`config.mk`:
```
export PLATFORM = ihp-sg13g2
export DESIGN_NAME = reg_file_sb_flat
export DESIGN_NICKNAME = d
export VERILOG_FILES = /design/src/rtl/reg_file_sb_if.sv /design/src/rtl/reg_file_sb.sv /design/src/flat_wrapper.sv
export SDC_FILE = /design/constraint.sdc
export NUM_CORES = 2
export LEC_CHECK = 0
export BUFFER_PORTS_ARGS = -buffer_cell sg13g2_buf_2
export CAP_MARGIN = 0
export CORE_MARGIN = 30
export CORE_UTILIZATION = 48
export CTS_BUF_LIST = sg13g2_buf_16
export DETAILED_ROUTE_END_ITERATION = 10
export GPL_TIMING_DRIVEN = 0
export PLACE_DENSITY = 0.72
export SYNTH_ARGS = -nofsm -noshare
export SYNTH_HDL_FRONTEND = slang
export SYNTH_SLANG_ARGS = --single-unit
```
`constraint.sdc`:
```
create_clock -name cpu_clk -period 1.6 [get_ports cpu_clk]
set_clock_uncertainty 0.15 [all_clocks]
set_input_delay 0.08 -clock cpu_clk [delete_from_list [all_inputs] [get_ports cpu_clk]]
set_output_delay 0.08 -clock cpu_clk [all_outputs]
set_load 0.01 [all_outputs]
```
`src/rtl/reg_file_sb_if.sv`:
```
// rtl/reg_file_sb_if.sv - decode-stage register file bus: read ports, writeback, issue and hazard signals
interface reg_file_sb_if #(
    parameter int XLEN  = 32,
    parameter int NREGS = 32,
    parameter int NRD   = 2
);
    localparam int AW = (NREGS > 1) ? $clog2(NREGS) : 1;

    logic [NRD*AW-1:0]   rs_addr;
    logic [NRD*XLEN-1:0] rs_data;
    logic [NRD-1:0]      rs_busy;
    logic                RegWEn;
    logic [AW-1:0]       rd;
    logic [XLEN-1:0]     mux_out;
    logic                issue_en;
    logic [AW-1:0]       issue_rd;
    logic                flush;
    logic                issue_waw;

    // Core side: decode/writeback/hazard logic drives addresses and commands.
    modport master (
        output rs_addr, RegWEn, rd, mux_out, issue_en, issue_rd, flush,
        input  rs_data, rs_busy, issue_waw
    );

    // Register file side.
    modport slave (
        input  rs_addr, RegWEn, rd, mux_out, issue_en, issue_rd, flush,
        output rs_data, rs_busy, issue_waw
    );
endinterface

```
`src/rtl/reg_file_sb.sv`:
```
// rtl/reg_file_sb.sv - integer register file with N read ports, write bypass and busy-bit scoreboard
module reg_file_sb #(
    parameter int XLEN     = 32,
    parameter int NREGS    = 32,
    parameter int NRD      = 2,
    parameter int ZERO_REG = 1,
    parameter int BYPASS   = 1
) (
    input  logic          cpu_clk,
    input  logic          cpu_rst_n,
    reg_file_sb_if.slave  bus
);
    localparam int AW = (NREGS > 1) ? $clog2(NREGS) : 1;
    localparam bit ZR = (ZERO_REG != 0);
    localparam bit BP = (BYPASS != 0);

    logic [XLEN-1:0]  regs_q [NREGS];
    logic [XLEN-1:0]  regs_d [NREGS];
    logic [NREGS-1:0] busy_q;
    logic [NREGS-1:0] busy_d;

    logic             wr_en;
    logic             iss_en;
    logic [AW-1:0]    rd_addr [NRD];

    logic [NRD*XLEN-1:0] rs_data_w;
    logic [NRD-1:0]      rs_busy_w;
    logic                issue_waw_w;

    // Writes and issues aimed at a hardwired r0 are dropped before they touch any state.
    always_comb begin
        wr_en  = bus.RegWEn   && !(ZR && (bus.rd == '0));
        iss_en = bus.issue_en && !(ZR && (bus.issue_rd == '0));
    end

    // Unpack the flat read-address bus into one address per port.
    for (genvar p = 0; p < NRD; p++) begin : g_addr
        assign rd_addr[p] = bus.rs_addr[p*AW +: AW];
    end

    // Next register contents: the single writeback port updates one entry.
    always_comb begin
        regs_d = regs_q;
        if (wr_en) begin
            regs_d[bus.rd] = bus.mux_out;
        end
    end

    // Next busy bits: flush beats issue, issue beats a same-cycle writeback of the same register.
    always_comb begin
        busy_d = busy_q;
        for (int r = 0; r < NREGS; r++) begin
            if (bus.flush) begin
                busy_d[r] = 1'b0;
            end else if (iss_en && (bus.issue_rd == AW'(r))) begin
                busy_d[r] = 1'b1;
            end else if (bus.RegWEn && (bus.rd == AW'(r))) begin
                busy_d[r] = 1'b0;
            end
        end
        if (ZR) begin
            busy_d[0] = 1'b0;
        end
    end

    // State registers; reset clears data and scoreboard at once, independent of the clock.
    always_ff @(posedge cpu_clk or negedge cpu_rst_n) begin
        if (!cpu_rst_n) begin
            for (int i = 0; i < NREGS; i++) begin
                regs_q[i] <= '0;
            end
            busy_q <= '0;
        end else begin
            regs_q <= regs_d;
            busy_q <= busy_d;
        end
    end

    // Read ports: r0 hardwired, then bypass of the in-flight writeback, then stored state.
    always_comb begin
        rs_data_w = '0;
        rs_busy_w = '0;
        for (int p = 0; p < NRD; p++) begin
            if (ZR && (rd_addr[p] == '0)) begin
                rs_data_w[p*XLEN +: XLEN] = '0;
                rs_busy_w[p]              = 1'b0;
            end else if (BP && wr_en && (bus.rd == rd_addr[p])) begin
                rs_data_w[p*XLEN +: XLEN] = bus.mux_out;
                rs_busy_w[p]              = 1'b0;
            end else begin
                rs_data_w[p*XLEN +: XLEN] = regs_q[rd_addr[p]];
                rs_busy_w[p]              = busy_q[rd_addr[p]];
            end
        end
    end

    // WAW: destination still owed a result, unless this very cycle's writeback retires it.
    always_comb begin
        issue_waw_w = bus.issue_en && busy_q[bus.issue_rd]
                      && !(bus.RegWEn && (bus.rd == bus.issue_rd));
        if (ZR && (bus.issue_rd == '0)) begin
            issue_waw_w = 1'b0;
        end
    end

    assign bus.rs_data   = rs_data_w;
    assign bus.rs_busy   = rs_busy_w;
    assign bus.issue_waw = issue_waw_w;
endmodule

```
`src/flat_wrapper.sv`:
```
// flat-port wrapper written by rule: the top's interface ports become plain ports
module reg_file_sb_flat 
#(
    parameter int XLEN     = 32,
    parameter int NREGS    = 32,
    parameter int NRD      = 2,
    parameter int ZERO_REG = 1,
    parameter int BYPASS   = 1
)
  (cpu_clk, cpu_rst_n, bus_rs_addr, bus_RegWEn, bus_rd, bus_mux_out, bus_issue_en, bus_issue_rd, bus_flush, bus_rs_data, bus_rs_busy, bus_issue_waw);
  reg_file_sb_if #(.XLEN(XLEN), .NREGS(NREGS), .NRD(NRD)) bus_i ();
  input  logic cpu_clk;
  input  logic cpu_rst_n;
  input wire logic [$bits(bus_i.rs_addr)-1:0] bus_rs_addr;
  input wire logic [$bits(bus_i.RegWEn)-1:0] bus_RegWEn;
  input wire logic [$bits(bus_i.rd)-1:0] bus_rd;
  input wire logic [$bits(bus_i.mux_out)-1:0] bus_mux_out;
  input wire logic [$bits(bus_i.issue_en)-1:0] bus_issue_en;
  input wire logic [$bits(bus_i.issue_rd)-1:0] bus_issue_rd;
  input wire logic [$bits(bus_i.flush)-1:0] bus_flush;
  output wire logic [$bits(bus_i.rs_data)-1:0] bus_rs_data;
  output wire logic [$bits(bus_i.rs_busy)-1:0] bus_rs_busy;
  output wire logic [$bits(bus_i.issue_waw)-1:0] bus_issue_waw;
  assign bus_i.rs_addr = bus_rs_addr;
  assign bus_i.RegWEn = bus_RegWEn;
  assign bus_i.rd = bus_rd;
  assign bus_i.mux_out = bus_mux_out;
  assign bus_i.issue_en = bus_issue_en;
  assign bus_i.issue_rd = bus_issue_rd;
  assign bus_i.flush = bus_flush;
  assign bus_rs_data = bus_i.rs_data;
  assign bus_rs_busy = bus_i.rs_busy;
  assign bus_issue_waw = bus_i.issue_waw;
  reg_file_sb #(.XLEN(XLEN), .NREGS(NREGS), .NRD(NRD), .ZERO_REG(ZERO_REG), .BYPASS(BYPASS)) u_core (.cpu_clk(cpu_clk), .cpu_rst_n(cpu_rst_n), .bus(bus_i));
endmodule
```
==> metrics.yaml <==
p_leak_nw: 6780
fin_crit_ns: 2.08
numCtsBuffers: 177
cts_tree: "done"
rows: 123
p_sw_frac: 0.217
drv_cap: 0
crit_path_end_kind: "primary output"
cts_sinks: 1023
dp_hpwl_um: 354000
critical_path_class: "input pin to primary output"
grt-ovfl-total: 0
tightest_slew_ns: 0.722
globalRouteTotalUtil: 0.211
cp-start-kind: "input pin"
initial_core_util: 0.484
route.detailed.drc: 0
clkSlewWorstSetupHoldPaths_ns: 0.02
fin_util: 0.612
multi_input_area_mm2: 0.0477
yosysWarningCount: 1
ios: 124
finalNetCount: 5608
clockBufferDepth: 4
pwr-share-comb: 0.168
drive_gt1_frac: 0.235
clock-root-buffer: "buf_16"
syn_area_mm2: 0.105
p_sw_mw: 17.9
port_buffers: 71
synth.distinct_cells: 34
cp.arrival_ns: 1.85
ys_seq_area_frac: 0.477
drt_first_pass_iters: 9
nFillCells: 9318
hold_class: "input pin to register"
outcome: "finished with violations"
die_h_um: 528
clkPwrFrac: 0.301
drt-initial-drc-count: 9720
antenna_left: 0
core_area_mm2: 0.217
period_share: 1.30
synth-seq-cells: 1023
seq_power_share: 0.531
slew_violations: 0
grt_pass1_wl_um: 593000
synth_nets: 4465
vias_per_cell: 9.81
antenna_found_initial: 1
crit_fanout: 8
avgSynthCellArea_um2: 23.9
area_delta_synth_final_pct: 26.4
h-tree-depth: 5
place_congestion: 0.625
peakVddDrop_v: 0.0125
dieArea_mm2: 0.279
ff_latch_area_mm2: 0.0504
slew_headroom: 0.712
setup_viol: 269
intPower_mw: 64.6
max_freq_mhz: 482
clk_latency_ns: 0.42
grt_pass1_vias: 47900
violations: "max-fanout violations, negative setup slack"
tns_ns: -28.73
wire_per_inst_um: 86.5
cp.required_ns: 1.37
taps: 0
drt_wl_total_um: 480000
grt_max_degree: 17
powerDensity_mw_per_mm2: 621
drv_fanout: 2
syn_inst: 4408
setup_ws_ns: -0.477
rsz0062_at_grt: "true"
final_hold_viol_count: 0
die_w_um: 528
num_vias: 54400
==> per-stage QoR <==
step | cells | cell area [um2] | worst slack, ns | power (mW) | hold WS (ns)
floorplan | 4408 | 105000 | 0.345 | 50.1 | 0.0270
global placement | 4479 | 106000 | -11.66 | 55.6 | 0.0909
detailed placement | 5084 | 110000 | -2.66 | 54.8 | 0.0994
CTS | 5439 | 129000 | -0.405 | 80.2 | 0.0213
global route | 5550 | 133000 | -0.551 | 83.2 | 0.0144
finish | 5551 | 133000 | -0.477 | 82.5 | 0.0859
==> routing by layer <==
metal / wire [um] / track usage
Metal2: 154000 / 0.387
Metal4: 101000 / 0.108
Metal3: 195000 / 0.326
Metal5: 29300 / 0.0337
==> Yosys cell counts <==
master | n | area (um2)
nor2_1 | 126 | 914
and3_1 | 6 | 76.2
nand2_1 | 258 | 1870
inv_2 | 8 | 58.1
nor4_1 | 18 | 196
buf_8 | 119 | 2810
buf_1 | 162 | 1180
o21ai_1 | 326 | 2960
nor3_1 | 42 | 381
a221oi_1 | 111 | 1610
or3_1 | 4 | 50.8
dfrbpq_1 | 1023 | 50100
buf_4 | 169 | 2450
nand3b_1 | 6 | 76.2
nand4_1 | 7 | 76.2
xnor2_1 | 12 | 174
buf_16 | 3 | 136
xor2_1 | 3 | 43.5
a22oi_1 | 130 | 1410
nand2b_1 | 121 | 1100
nor2b_2 | 1 | 12.7
a21oi_1 | 40 | 363
inv_1 | 79 | 430
mux2_1 | 985 | 17900
buf_2 | 93 | 844
mux4_1 | 443 | 16900
or2_1 | 22 | 200
nor4_2 | 1 | 21.8
nor2b_1 | 35 | 318
nand3_1 | 18 | 163
or4_1 | 3 | 43.5
and2_1 | 25 | 227
a21o_1 | 7 | 88.9
nor2_2 | 2 | 21.8
==> flip-flops by register name, indices dropped and copies added (netlist names) <==
| name | count |
|---|---|
| u_core.busy_q | 31 |
| u_core.regs_q | 992 |
==> power by group through the flow <==
stage	sequential, mW	clock (mW)	combinational, mW
after CTS	43.4	24.2	12.6
after global routing	44.0	25.2	14.0
final	43.8	24.8	13.9
after global placement	45.1	0	10.5
after detailed placement	43.5	0	11.3
after floorplan	42.6	0	7.50
==> repair_timing <==
item	4_1_cts	5_1_grt
endpoints found under the hold margin	458	0
gates resized for setup	1065	416
pin swaps	111	167
setup buffers	130	129
setup endpoints to repair	413	620
hold buffers	53	0
==> cells by family (layout without fill, tap and decap cells) <==
kind of cell,after synthesis,count (layout),synth area share
other,0,1,0
DFF,1023,1023,0.477
xor gates and xnor gates,15,15,0.00207
muxes,1428,1428,0.330
buffers and inverters,633,1775,0.0752
AOI/OAI and AO/OA,614,614,0.0611
and+or+nand+nor,695,695,0.0547
==> cells in the final DEF, fill, tap and decap left out, types with 29 or more instances in the layout <==
cell type,instances
buf_8,258
a22oi_1,130
nand2_1,238
buf_16,419
dfrbpq_1,889
buf_2,234
nor2b_1,29
buf_4,155
mux4_1,443
inv_1,79
dfrbpq_2,134
buf_1,568
mux2_1,979
a221oi_1,111
nor2_1,115
nand2b_1,120
o21ai_1,326
dlygate4sd3_1,51
==> worst paths after layout <==
path                                      end                from  slack, ns  cells past startpoint
hold reg to reg            u_core.regs_q[500]  u_core.regs_q[500]       0.15                      2
setup / recovery              bus_rs_data[53]      bus_rs_addr[9]      -0.48                     12
setup reg to reg             u_core.busy_q[6]    u_core.busy_q[6]       0.56                      3
min in group asynchronous  u_core.regs_q[484]           cpu_rst_n       0.38                      3
max in group asynchronous   u_core.regs_q[76]           cpu_rst_n      -0.07                      6
hold / removal             u_core.regs_q[191]           bus_rd[1]       0.09                      5
==> final cells by class <==
class,count,area share
inverters,87,0.00371
diodes,1,0.0000409
clock buffers,177,0.0604
plain buffers,536,0.0781
clock inverters,1,0.0000409
multi-input cells,2752,0.358
repair buffers,974,0.121
flip-flops and latches,1023,0.379
==> worst max-delay path, stage by stage <==
cell	delay (ns)
buf_4	0.12
buf_8	0.12
buf_8	0.11
buf_4	0.13
buf_8	0.12
buf_4	0.14
buf_8	0.14
buf_8	0.13
buf_16	0.10
nand2_1	0.06
o21ai_1	0.35
buf_2	0.19
(Power assumes the default switching activity.)
